**src/rtl/mem_bus_pkg.sv**
```systemverilog
// Shared types and defaults for the two-master memory/peripheral bus arbiter.
package mem_bus_pkg;

   localparam int          ADDR_W_DEF    = 32;
   localparam int          DATA_W_DEF    = 32;
   localparam logic [31:0] PERI_BASE_DEF = 32'h4000_0000;

   // Master indices as carried by the 1-bit winner and priority pointer.
   localparam logic M0 = 1'b0;
   localparam logic M1 = 1'b1;

   typedef enum logic [1:0] {
      IDLE   = 2'd0,
      ACCESS = 2'd1,
      DONE   = 2'd2
   } state_t;

endpackage

```
**src/rtl/mem_rr_arb2.sv**
```systemverilog
// Two-way round-robin pick with its 1-bit priority pointer.
module mem_rr_arb2
   import mem_bus_pkg::*;
(
   input  logic       clk,
   input  logic       rst,
   input  logic [1:0] req,
   input  logic       advance,
   output logic       pick
);

   logic ptr_q;

   // A contested cycle goes to the pointer's master; otherwise the lone requester wins.
   always_comb begin
      pick = M0;
      if (req == 2'b11) begin
         pick = ptr_q;
      end else if (req[1]) begin
         pick = M1;
      end
   end

   // After each grant the master that did not win gets priority next time.
   always_ff @(posedge clk or negedge rst) begin
      if (!rst) begin
         ptr_q <= M0;
      end else if (advance) begin
         ptr_q <= ~pick;
      end
   end

endmodule

```
**src/rtl/mem_bus_arbiter.sv**
```systemverilog
// Two-master arbiter and address decoder for the shared RAM/peripheral bus.
// Handshake: a master raises req with we/addr/wdata and holds them stable until
// it sees its one-cycle gnt pulse; the access completes with a one-cycle rvalid
// pulse on the following cycle, with rdata/err qualified by rvalid and held
// until that master's next rvalid. A req still high after gnt is a new request.
module mem_bus_arbiter
   import mem_bus_pkg::*;
#(
   parameter int                ADDR_W    = ADDR_W_DEF,
   parameter int                DATA_W    = DATA_W_DEF,
   parameter logic [ADDR_W-1:0] PERI_BASE = ADDR_W'(PERI_BASE_DEF)
) (
   input  logic              clk,
   input  logic              rst,
   input  logic              m0_req_i,
   input  logic              m0_we_i,
   input  logic [ADDR_W-1:0] m0_addr_i,
   input  logic [DATA_W-1:0] m0_wdata_i,
   input  logic              m1_req_i,
   input  logic              m1_we_i,
   input  logic [ADDR_W-1:0] m1_addr_i,
   input  logic [DATA_W-1:0] m1_wdata_i,
   output logic              m0_gnt_o,
   output logic              m1_gnt_o,
   output logic              m0_rvalid_o,
   output logic              m1_rvalid_o,
   output logic [DATA_W-1:0] m0_rdata_o,
   output logic [DATA_W-1:0] m1_rdata_o,
   output logic              m0_err_o,
   output logic              m1_err_o,
   output logic              m0_stall_o,
   output logic              ram_cre_o,
   output logic              ram_cwe_o,
   output logic              peri_cre_o,
   output logic              peri_cwe_o,
   output logic [ADDR_W-1:0] bus_addr_o,
   output logic [DATA_W-1:0] bus_wdata_o,
   input  logic [DATA_W-1:0] ram_rdata_i,
   input  logic [DATA_W-1:0] peri_rdata_i,
   output state_t            dbg_state_o
);

   state_t            state_q, state_d;
   logic              win_q, we_q;
   logic [ADDR_W-1:0] addr_q;
   logic [DATA_W-1:0] wdata_q;
   logic [1:0]        req;
   logic              any_req, arb_en, pick;
   logic              misaligned, is_peri;
   logic [DATA_W-1:0] resp_rdata;

   assign req        = {m1_req_i, m0_req_i};
   assign any_req    = |req;
   // New accesses are only taken from IDLE or DONE, which skips IDLE under back-to-back load.
   assign arb_en     = ((state_q == IDLE) || (state_q == DONE)) && any_req;
   assign misaligned = |addr_q[1:0];
   assign is_peri    = (addr_q >= PERI_BASE);
   assign resp_rdata = (we_q || misaligned) ? '0 : (is_peri ? peri_rdata_i : ram_rdata_i);

   assign bus_addr_o  = addr_q;
   assign bus_wdata_o = wdata_q;
   assign dbg_state_o = state_q;
   assign m0_stall_o  = m0_req_i & ~m0_gnt_o;

   mem_rr_arb2 u_arb (
      .clk     (clk),
      .rst     (rst),
      .req     (req),
      .advance (arb_en),
      .pick    (pick)
   );

   // State register; reset drops any in-flight access.
   always_ff @(posedge clk or negedge rst) begin
      if (!rst) begin
         state_q <= IDLE;
      end else begin
         state_q <= state_d;
      end
   end

   // Next state: ACCESS always completes through DONE; DONE chains straight into a pending request.
   always_comb begin
      state_d = state_q;
      case (state_q)
         IDLE:    state_d = any_req ? ACCESS : IDLE;
         ACCESS:  state_d = DONE;
         DONE:    state_d = any_req ? ACCESS : IDLE;
         default: state_d = IDLE;
      endcase
   end

   // Latch the winning master's access so the bus stays stable through ACCESS.
   always_ff @(posedge clk or negedge rst) begin
      if (!rst) begin
         win_q   <= M0;
         we_q    <= 1'b0;
         addr_q  <= '0;
         wdata_q <= '0;
      end else if (arb_en) begin
         win_q   <= pick;
         we_q    <= pick ? m1_we_i    : m0_we_i;
         addr_q  <= pick ? m1_addr_i  : m0_addr_i;
         wdata_q <= pick ? m1_wdata_i : m0_wdata_i;
      end
   end

   // Grant, target strobes and rvalid are decoded from state and the latched access.
   always_comb begin
      m0_gnt_o    = 1'b0;
      m1_gnt_o    = 1'b0;
      m0_rvalid_o = 1'b0;
      m1_rvalid_o = 1'b0;
      ram_cre_o   = 1'b0;
      ram_cwe_o   = 1'b0;
      peri_cre_o  = 1'b0;
      peri_cwe_o  = 1'b0;
      case (state_q)
         ACCESS: begin
            if (win_q == M0) m0_gnt_o = 1'b1;
            else             m1_gnt_o = 1'b1;
            if (!misaligned) begin
               if (is_peri) begin
                  peri_cre_o = ~we_q;
                  peri_cwe_o = we_q;
               end else begin
                  ram_cre_o = ~we_q;
                  ram_cwe_o = we_q;
               end
            end
         end
         DONE: begin
            if (win_q == M0) m0_rvalid_o = 1'b1;
            else             m1_rvalid_o = 1'b1;
         end
         default: ;
      endcase
   end

   // Capture the response at the edge ending ACCESS; it holds until that master's next access.
   always_ff @(posedge clk or negedge rst) begin
      if (!rst) begin
         m0_rdata_o <= '0;
         m1_rdata_o <= '0;
         m0_err_o   <= 1'b0;
         m1_err_o   <= 1'b0;
      end else if (state_q == ACCESS) begin
         if (win_q == M0) begin
            m0_rdata_o <= resp_rdata;
            m0_err_o   <= misaligned;
         end else begin
            m1_rdata_o <= resp_rdata;
            m1_err_o   <= misaligned;
         end
      end
   end

endmodule

```
**config.mk**
```make
export PLATFORM = asap7
export DESIGN_NAME = mem_bus_arbiter
export DESIGN_NICKNAME = d
export VERILOG_FILES = /design/src/rtl/mem_bus_pkg.sv /design/src/rtl/mem_rr_arb2.sv /design/src/rtl/mem_bus_arbiter.sv
export SDC_FILE = /design/constraint.sdc
export NUM_CORES = 1
export LEC_CHECK = 0
export BUFFER_PORTS_ARGS = -buffer_cell BUFx2_ASAP7_75t_R
export CORE_MARGIN = 1
export CORE_UTILIZATION = 40
export CORNER = BC
export DETAILED_ROUTE_END_ITERATION = 6
export PLACE_DENSITY = 0.71
export SYNTH_ARGS = -nofsm -noshare
export SYNTH_HDL_FRONTEND = slang
export SYNTH_SLANG_ARGS = --single-unit
```
**constraint.sdc**
```tcl
# times in ps, capacitances in fF
create_clock -name clk -period 270 [get_ports clk]
set_clock_uncertainty 15 [all_clocks]
set_input_delay 54 -clock clk [delete_from_list [all_inputs] [get_ports clk]]
set_output_delay 54 -clock clk [all_outputs]
set_load 2 [all_outputs]
```
## Yosys cells after proc, flatten, opt, wreduce, memory -nomap -nowiden

Index checks and enable logic that the tools add are counted.

| word-level totals | value |
|---|---|
| bits in registers | 135 |
| input port bits | 198 |
| output and inout bits | 141 |
| logic and storage cells | 55 |

| cells by class | value |
|---|---|
| $lt $le $gt $ge | 1 |
| eq/ne operators | 3 |
| multiplexer cells | 27 |
| bitwise logic cells | 5 |
| reductions and logical operators | 9 |

Operators with widths:

| kind | count |
|---|---|
| two-way mux 32 bit | 4 |
| >= comparator 32 x 31 -> 1 bit (second input constant) | 1 |
| two-way mux 1 bit | 22 |
| OR reduction 2 bit | 3 |
| equality test 2 bit (second input constant) | 2 |
| NOT 1 bit | 4 |
| case mux 2 bit (2 select lines) | 1 |
| AND reduction 2 bit | 2 |
| equality test 2 x 1 -> 1 bit (second input constant) | 1 |
| zero test 2 bit | 1 |
| logical OR 1 bit | 2 |
| AND 1 bit | 1 |
| logical AND 1 bit | 1 |

## Logic depth before layout (Yosys ltp)

Gate-level depths: netlist of the first run.

| logic depth | value |
|---|---|
| depth in word-level cells | 4 |
| gate-level depth with buffers | 5 |
| depth with buffers taken out | 3 |

## Modules after synthesis

Synthesis of the first run repeated with hierarchy kept, for this count alone.

| second synthesis, totals | value |
|---|---|
| cell total of the unflattened synthesis | 742 |
| area total of the unflattened synthesis | 101.900 sq um |

Modules (own cells, without submodules):

| module | times used | cells an instance | area an instance (sq um) | seq. area each (sq um) |
|---|---|---|---|---|
| mem_bus_arbiter | 1 | 735 | 100.850 | 50.797 |
| mem_rr_arb2 | 1 | 7 | 1.050 | 0.379 |

## Least setup slack after synthesis of the first run

Ideal clock, no wire load.

| timing path | value |
|---|---|
| path kind | register to output |
| start point | register addr_q[30], in the netlist bus_addr_o[30] |
| end point | output ram_cwe_o |
| arrival | 144.5 ps |
| data required time | 201.0 ps |
| setup slack | 56.5 ps |
| cell stages (with the launch flop) | 5 |
| path buffers | 1 |
| path through | DFFASRHQNx1 -> NAND2x1 -> BUFx2 -> INVx1 -> AND5x1 |

| on the way | value |
|---|---|
| word-level cells in the longest chain between the ends | 4 |

Ends and longest elaborated chain:

| element | line | text |
|---|---|---|
| start, declared | mem_bus_arbiter.sv:45 | `logic [ADDR_W-1:0] addr_q;` |
| start signal, assigned | mem_bus_arbiter.sv:103 | `addr_q <= pick ? m1_addr_i : m0_addr_i;` |
| >= comparator 32 x 31 -> 1 bit | mem_bus_arbiter.sv:57 | `assign is_peri = (addr_q >= PERI_BASE);` |
| two-way mux 1 bit | mem_bus_arbiter.sv:123 | `if (is_peri) begin` |
| two-way mux 1 bit | mem_bus_arbiter.sv:122 | `if (!misaligned) begin` |
| two-way mux 1 bit | mem_bus_arbiter.sv:118 | `case (state_q)` |
| end, declared | mem_bus_arbiter.sv:33 | `output logic ram_cwe_o,` |

No other way between the ends.

## Worst setup path in the final report of the first run

| timing path | value |
|---|---|
| start point | register state_q[0], in the netlist dbg_state_o[0] |
| end point | output peri_cwe_o |

| on the way | value |
|---|---|
| word-level cells in the longest chain between the ends | 2 |

Ends and longest elaborated chain:

| element | line | text |
|---|---|---|
| start, declared | mem_bus_arbiter.sv:43 | `state_t state_q, state_d;` |
| start signal, assigned | mem_bus_arbiter.sv:78 | `state_q <= state_d;` |
| equality test 2 x 1 -> 1 bit | mem_bus_arbiter.sv:118 |  |
| two-way mux 1 bit | mem_bus_arbiter.sv:118 |  |
| end, declared | mem_bus_arbiter.sv:35 | `output logic peri_cwe_o,` |

No other way between the ends.

==> qor.txt, run 1 <==
Worst EP arrival: 193 ps
main combinational cell family by area after synthesis: compound AO/OA/AOI/OAI gates
most frequent cells in the layout: 480 x BUFx2, 139 x INVx1, 135 x DFFASRHQNx1, 135 x TIEHIx1, 65 x AO222x2
CTS root buffer: BUFx4
die width: 16.9 um
Initial Utilization: 41.1%
Net count, final: 1347
final critical-path required period: 262 ps
pin count of the biggest net entering global routing: 67
Crit path required time: 201 ps
Leakage: 0.0595 uW
Global Route Usage Sum: 11.6%
worst skew pair latency: 62 ps
Area Growth Syn to Fin: 53.2%
dpl cell area: 120 sq um
antenna cells: 0
post-synthesis adder-cell area fraction: 0%
vias post-DR: 8307
CTS tree: done
Max Cap Viol: 0
Final Instance Area: 136 sq um
post-synthesis compound-gate area fraction: 26.2%
peak supply drop: 5.79 mV
Final ANT Viol Nets: 0
DR pass1 iterations: 4
global-route wire length before repair: 4150 um
Worst Setup Path Type: flop to output port
final setup margin: 8.18 ps
sequential share of the synthesized area: 57.6%
critical path capture point type: output port
HP Start: peri_rdata_i[23]
most common cell after layout, fill and taps aside: BUFx2
Mapped Cells: 536
max-slew violations: 0
Worst-Margin Slew: 143 ps
Worst Hold Depth: 3
total power: 2850 uW
Simple-Gate Fraction of Synth Area: 4.89%
Syn Area/Cell: 0.166 sq um
routed wire length: 2770 um
via/cell ratio: 6.55
Ys Warns: 1
pwr/cell area: 20900 nW/um^2
Die Ht: 16.9 um
Yosys cell types: 21
Hold Path Class: input port to flop
H-tree levels: 4
final hold violations: 0
TritonCTS buffer count: 17
Clock Sink Count: 135
end of the worst hold path: m0_rdata_o[23]$_DFFE_PN0P_
FF-to-FF path depth: 6
Clock Pin Slew Worst Setup and Hold Paths: 12 ps
RR Startpoint: dbg_state_o[0]$_DFF_PN0_
post-synthesis xor/xnor area fraction: 0%
CP max FO: 5
pre-CTS setup slack: 56.3 ps
CTS Buffer Depth: 2
Final GP Congestion: 0.571
status: complete, no violations
Initial DRC Count: 223
DR WL/cell: 2.18 um
DRC viols: 0
dpl hpwl: 1970 um
final period utilization: 97.0%
Ports: 339
count of final setup violators: 0
RSZ-0062 raised after global routing: yes
flop and latch count out of synthesis: 135
vias in the first global route: 7953
RR Endpoint: bus_addr_o[14]$_DFFE_PN0P_
achievable frequency: 3.82 GHz
FP Rows: 54
final core utilization: 62.9%
port bufs: 338
core area: 217 sq um
Synth Cell Area: 88.9 sq um
total die area: 286 sq um
Slew HR: 55.4%
Worst setup SP type: flop
grt ovf: 0
r2r setup slk: 17 ps
share of post-route cells with drive strength above 1: 52.2%
## sequential cells by signal, indices dropped and copies added (netlist names)
signal and flops:
win_q 1, bus_wdata_o 32, m0_rdata_o 32, bus_addr_o 32, we_q 1, m1_err_o 1, u_arb.ptr_q 1, m1_rdata_o 32
m0_err_o 1, dbg_state_o 2
## how the worst max path moves through the flow
stage	to	depth (start not counted)	slack, ps	from
after global routing	m0_stall_o	4	-1	dbg_state_o[0]$_DFF_PN0_
after floorplan	ram_cwe_o	4	56	bus_addr_o[30]$_DFFE_PN0P_
after detailed placement	peri_cwe_o	4	56	dbg_state_o[0]$_DFF_PN0_
after global placement	peri_cwe_o	4	59	dbg_state_o[0]$_DFF_PN0_
after CTS	peri_cwe_o	4	2	dbg_state_o[0]$_DFF_PN0_
final	peri_cwe_o	4	8	dbg_state_o[0]$_DFF_PN0_
## cells by family (layout without fill, tap and decap cells)
| kind of cell | Yosys count | count (layout) |
|---|---|---|
| buffers and inverters | 184 | 674 |
| AOI/OAI and AO/OA | 168 | 168 |
| DFF | 135 | 135 |
| and+or+nand+nor | 48 | 48 |
| other | 1 | 135 |
## layer usage
layer | vias to the layer above | track usage (%) | wire (um)
M1 | 3007 | - | -
M2 | 4395 | 23.0 | 861
M3 | 752 | 22.2 | 1280
M4 | 153 | 8.06 | 489
M5 | 0 | 3.99 | 134
M6 | 0 | 0 | 0
M7 | - | 0 | 0
## synth_stat cells, drive strengths merged
cell	number	area [sq um]
AO21	35	3.08
NAND2	1	0.0875
AND4	2	0.204
AND5	4	0.467
DFFASRHQN	135	51.2
INV	141	6.23
TIEHI	1	0.0437
OR3	2	0.175
AO22	64	8.40
OA211	2	0.233
AO222	65	11.4
AND2	2	0.175
AOI21	2	0.233
AND3	37	3.24
BUF	43	3.78
## worst max-delay path, stage by stage (launching register included)
cell,delay [ps]
DFFASRHQNx1,51
INVx4,12
AND2x4,17
AND5x1,32
BUFx2,18
## final cells by class
| class | count | area (sq um) |
|---|---|---|
| multi-input combinational | 216 | 27.7 |
| timing repair buffer | 503 | 37.3 |
| clock buffer | 20 | 3.79 |
| tie | 135 | 5.90 |
| tap | 108 | 3.15 |
| clock inverter | 10 | 0.875 |
| sequential | 135 | 51.2 |
| fill | 1071 | 80.4 |
| inverter | 141 | 6.23 |
## power by group
group          switching (uW)  internal, uW  total [uW]
clock network             315           411         725
logic                     575           582        1160
registers                71.2           894         966
total                     961          1890        2850
## timing repair
action	in CTS	in global routing
setup endpoints to repair	2	3
hold endpoints to repair	103	12
pin swaps	0	2
resized for setup	0	3
hold buffers	131	12
setup buffers	1	6
## through the flow
stage	TNS, ps	cells	hold slack (ps)
final	0	1268	2.10
after detailed placement	0	1088	24.9
after floorplan	0	670	22.1
after global placement	0	1088	24.6
after CTS	0	1250	1.04
after global routing	-1.10	1268	-0.0636
Note: power is estimated with default switching activity, not from simulation.
==> inputs of run 2 (changes only) <==
- CORE_MARGIN: 1 -> default
- PLACE_DENSITY: 0.71 -> 0.73
- clock period: 270 -> 230 ps (I/O delays scaled with it)
==> run 2 against run 1 <==
The run now ends with setup timing unresolved. First-iteration DRC count increased by 32%. Worst setup slack got worse by 31 ps. Via count increased by 19%. Die area unchanged. Flip-flop and latch count unchanged. Core utilization increased by 7.0 points.
==> qor.txt, run 2 (synthesis gave the netlist of run 1 again) <==
vias post-DR: 9893
CP max-delay cell: DFFASRHQNx1
DRC viols: 0
clock share of power: 26.4%
final critical-path required period: 253 ps
GR peak layer: M2
CTS Buffer Depth: 2
antenna cells: 0
sw frac: 34.6%
vias in the first global route: 8620
grt ovf: 0
critical path capture point type: output port
final setup margin: -23.1 ps
M3 GRT Util: 26.0%
pwr/cell area: 23800 nW/um^2
max-slew violations: 0
RSZ-0062 raised after global routing: yes
Global Route Usage Sum: 13.1%
die width: 16.9 um
Net count, final: 1517
global-route wire length before repair: 4680 um
achievable frequency: 3.95 GHz
max incr delay on CP: 53 ps
final hold violations: 0
internal power: 2360 uW
pin count of the biggest net entering global routing: 41
failing checks: setup timing
port bufs: 338
DR WL/cell: 2.52 um
Crit path top cell by count: BUFx3
Final ANT Viol Nets: 0
Worst EP arrival: 192 ps
dpl hpwl: 2010 um
Ports: 339
Clock Sink Count: 135
CP max FO: 5
RR Endpoint: bus_wdata_o[18]$_DFFE_PN0P_
FF-to-FF path depth: 6
routed wire length: 3630 um
grt M4 use: 8.06%
Die Ht: 16.9 um
most common cell after layout, fill and taps aside: BUFx2
dpl cell area: 121 sq um
Worst Hold Margin: 4.20 ps
Clock Pin Slew Worst Setup and Hold Paths: 13 ps
CTS root buffer: BUFx4
r2r setup slk: 3 ps
status: complete, but fails checks
CTS tree: done
RR Startpoint: dbg_state_o[0]$_DFF_PN0_
worst skew pair latency: 63 ps
total die area: 286 sq um
Max Cap Viol: 0
Initial Utilization: 41.1%
Hold Path Class: input port to flop
Final Instance Area: 151 sq um
via/cell ratio: 6.87
Crit path required time: 169 ps
Area Growth Syn to Fin: 70.1%
Worst Setup Path Type: flop to output port
delay-heaviest family, CP: flip-flops
Gate power share: 41.9%
most frequent cells in the layout: 620 x BUFx2, 135 x INVx1, 135 x DFFASRHQNx1, 135 x TIEHIx1, 65 x AO222x2
count of final setup violators: 8
FP Rows: 54
final core utilization: 69.8%
CP Cell Sequence: BUFx3, AND2x4, AND5x2, BUFx3
peak supply drop: 9.56 mV
Psw: 1250 uW
Leakage: 0.0698 uW
Buf+Inv Stages, Crit Path: 2
Slew HR: 67.7%
end of the worst hold path: m1_rdata_o[30]$_DFFE_PN0P_
final period utilization: 110%
core area: 217 sq um
Initial DRC Count: 295
DR pass1 iterations: 4
H-tree levels: 4
Worst setup SP type: flop
Worst-Margin Slew: 103 ps
Final GP Congestion: 0.612
Worst Hold Depth: 4
TritonCTS buffer count: 17
register share of total power: 31.6%
share of post-route cells with drive strength above 1: 58.9%
HP Start: ram_rdata_i[30]
global-route M2 utilization: 26.3%
-- run 2: cell count changes in the layout (fill, tap and decap cells not counted), sizes merged --
cell / before / now
BUF: 523 / 695
CKINVDC: 0 / 1
INV: 151 / 150
-- run 2: worst max path at each step --
stage | from | to | depth (start not counted)
floorplan | bus_addr_o[30]$_DFFE_PN0P_ | ram_cwe_o | 4
global placement | dbg_state_o[0]$_DFF_PN0_ | ram_cwe_o | 4
detailed placement | dbg_state_o[0]$_DFF_PN0_ | ram_cwe_o | 4
CTS | dbg_state_o[0]$_DFF_PN0_ | m0_stall_o | 4
global route | dbg_state_o[1]$_DFF_PN0_ | ram_cwe_o | 4
finish | dbg_state_o[1]$_DFF_PN0_ | ram_cwe_o | 4
-- run 2: power by group through the flow --
stage | registers, uW | clock network [uW] | logic [uW]
finish | 1140 | 952 | 1510
global route | 1150 | 980 | 1560
CTS | 1130 | 947 | 1410
detailed placement | 1150 | 0 | 1220
global placement | 1140 | 0 | 1220
floorplan | 1140 | 0 | 770
-- run 2: final cells by class --
class	count	area (sq um)
fillers	872	65.3
flip-flops and latches	135	51.2
repair buffers	673	51.0
multi-input cells	216	28.1
inverters	141	6.36
tie cells	135	5.90
clock buffers	22	4.30
well taps	108	3.15
clock inverters	10	1.18
-- run 2: what timing repair did --
item	4_1_cts	5_1_grt
pin swaps	3	5
gates resized for setup	28	19
cloned	2	0
hold buffers	228	67
hold endpoints to repair	160	57
setup buffers	6	11
endpoints found under the setup margin	11	47
-- run 2: worst reg2reg max path, stage by stage, from the launching register on --
cell	delay, ps
DFFASRHQNx1	44
BUFx3	20
BUFx3	14
OA211x2	44
BUFx3	34
AO222x2	35
BUFx2	16
-- run 2: per-layer routing --
metal | vias to the layer above | routed length, um
M1 | 3349 | -
M2 | 5123 | 1020
M3 | 1208 | 1770
M4 | 211 | 638
M5 | 2 | 203
M6 | 0 | 0
M7 | - | 0
-- run 2: stage by stage --
step                      setup WS, ps  power (uW)  TNS, ps  instances
final                            -23.1        3600     -119       1440
after global routing             -28.2        3690     -181       1440
after CTS                        -23.3        3490     -102       1362
after global placement            25.9        2360        0       1094
after floorplan                   24.5        1910        0        670
after detailed placement          23.7        2370        0       1094
==> inputs of run 3 (changes only) <==
- PLACE_DENSITY: 0.73 -> 0.81
==> run 3 against run 2 <==
The run still ends with setup timing unresolved. Power fell by 0.62%. Final cell count barely moved. Routed wire length rose by 2.9%. Combinational power barely moved. Maximum frequency rose by 0.16%. Non-clock buffer count rose by 1. Sequential power barely moved. Register-to-register slack got worse by 7 ps. Hold slack improved by 1.3 ps. Largest cell class unchanged.
==> qor.txt, run 3 (synthesis gave the netlist of run 1 again) <==
Area Growth Syn to Fin: 69.9%
dpl hpwl: 2040 um
Hold Path Class: input port to flop
Final GP Congestion: 0.590
via/cell ratio: 6.94
grt ovf: 0
delay-heaviest family, CP: simple AND/OR/NAND/NOR gates
Die Ht: 16.9 um
CP max FO: 5
max incr delay on CP: 44 ps
vias in the first global route: 8938
RR Startpoint: dbg_state_o[0]$_DFF_PN0_
CTS root buffer: BUFx4
failing checks: setup timing
TritonCTS buffer count: 17
count of final setup violators: 30
CP Cell Sequence: BUFx3, INVx4, AND2x4, AND5x2, BUFx6f
FP Rows: 54
Net count, final: 1518
global-route wire length before repair: 4970 um
Worst EP arrival: 192 ps
routed wl M3: 1740 um
final period utilization: 110%
Global Route Usage Sum: 14.0%
FILL cells: 879
CP max-delay cell: DFFASRHQNx1
DR WL/cell: 2.59 um
critical path capture point type: output port
Worst Hold Margin: 5.53 ps
worst skew pair latency: 63 ps
share of post-route cells with drive strength above 1: 58.7%
CTS Buffer Depth: 2
most common cell after layout, fill and taps aside: BUFx2
max-slew violations: 0
Worst Setup Path Type: flop to output port
final core utilization: 69.8%
Worst Setup SP: dbg_state_o[0]$_DFF_PN0_
Buf+Inv Stages, Crit Path: 3
routed wire length: 3740 um
status: complete, but fails checks
wire length on M4: 766 um
Final Instance Area: 151 sq um
Initial Utilization: 41.1%
Final ANT Viol Nets: 0
HP Start: ram_rdata_i[30]
CTS tree: done
pin count of the biggest net entering global routing: 36
RSZ-0062 raised after global routing: yes
Clock Sink Count: 135
Worst-Margin Slew: 83.5 ps
die width: 16.9 um
DRC viols: 0
most frequent cells in the layout: 621 x BUFx2, 136 x INVx1, 135 x DFFASRHQNx1, 135 x TIEHIx1, 65 x AO222x2
total die area: 286 sq um
core area: 217 sq um
final critical-path required period: 253 ps
Max Cap Viol: 0
achievable frequency: 3.96 GHz
final setup margin: -22.7 ps
final hold violations: 0
Ports: 339
dpl cell area: 121 sq um
H-tree levels: 4
peak supply drop: 7.86 mV
Initial DRC Count: 266
port bufs: 338
Clock Pin Slew Worst Setup and Hold Paths: 14 ps
Slew HR: 73.9%
pwr/cell area: 23700 nW/um^2
WL M2: 1030 um
vias post-DR: 9999
Worst setup SP type: flop
Leakage: 0.0697 uW
DR pass1 iterations: 4
Crit path required time: 169 ps
antenna cells: 0
[run 3: final cells by class]
cell class	instances	area (sq um)	area share, %
Sequential cell	135	51.2	33.9
Clock buffer	21	4.14	2.74
Inverter	141	6.31	4.18
Tie cell	135	5.90	3.91
Timing Repair Buffer	674	51.1	33.8
Tap cell	108	3.15	2.08
Clock inverter	11	1.24	0.820
Multi-Input combinational cell	216	28.1	18.6
[run 3: where the power goes]
group | switching, uW | internal (uW)
logic | 751 | 748
registers | 91.6 | 1050
clock network | 407 | 534
[run 3: worst paths after layout]
path,to,slack [ps],cells past startpoint
worst min-delay path,m1_rdata_o[30]$_DFFE_PN0P_,6,4
min in group asynchronous,bus_addr_o[30]$_DFFE_PN0P_,11,4
max in group asynchronous,m0_rdata_o[25]$_DFFE_PN0P_,155,4
worst max-delay path,peri_cwe_o,-23,5
worst min register to register,m1_err_o$_DFFE_PN0P_,25,1
worst max register to register,bus_wdata_o[29]$_DFFE_PN0P_,-4,7
[run 3: worst reg2reg max path: cells and delay by family (launching register included)]
| family | cells | stage delay (ps) |
|---|---|---|
| flip-flops | 1 | 44 |
| AO/OA/AOI/OAI | 2 | 83 |
| buffers and inverters | 5 | 86 |
[run 3: what timing repair did]
action,CTS,global route
hold buffers,229,66
gates cloned,2,0
gates resized for setup,23,17
endpoints found under the hold margin,151,54
pin swaps,8,3
setup endpoints to repair,11,44
setup buffers,9,10
[run 3: layer usage]
layer | vias up | share of wire [%] | global-route usage (%)
M3 | 1287 | 47 | 27.2
M6 | 0 | 0 | 0
M5 | 0 | 5.2 | 5.22
M7 | - | 0 | 0
M1 | 3351 | - | -
M4 | 189 | 20 | 8.96
M2 | 5172 | 28 | 27.9
[run 3: per-stage QoR]
step                      setup WS [ps]  TNS (ps)  cells  power (uW)
after floorplan                    24.5         0    670        1910
after global placement             30.1         0   1094        2360
after detailed placement           26.7         0   1094        2370
after CTS                         -23.8      -129   1366        3470
after global routing              -27.6      -196   1441        3670
final                             -22.7      -148   1441        3580
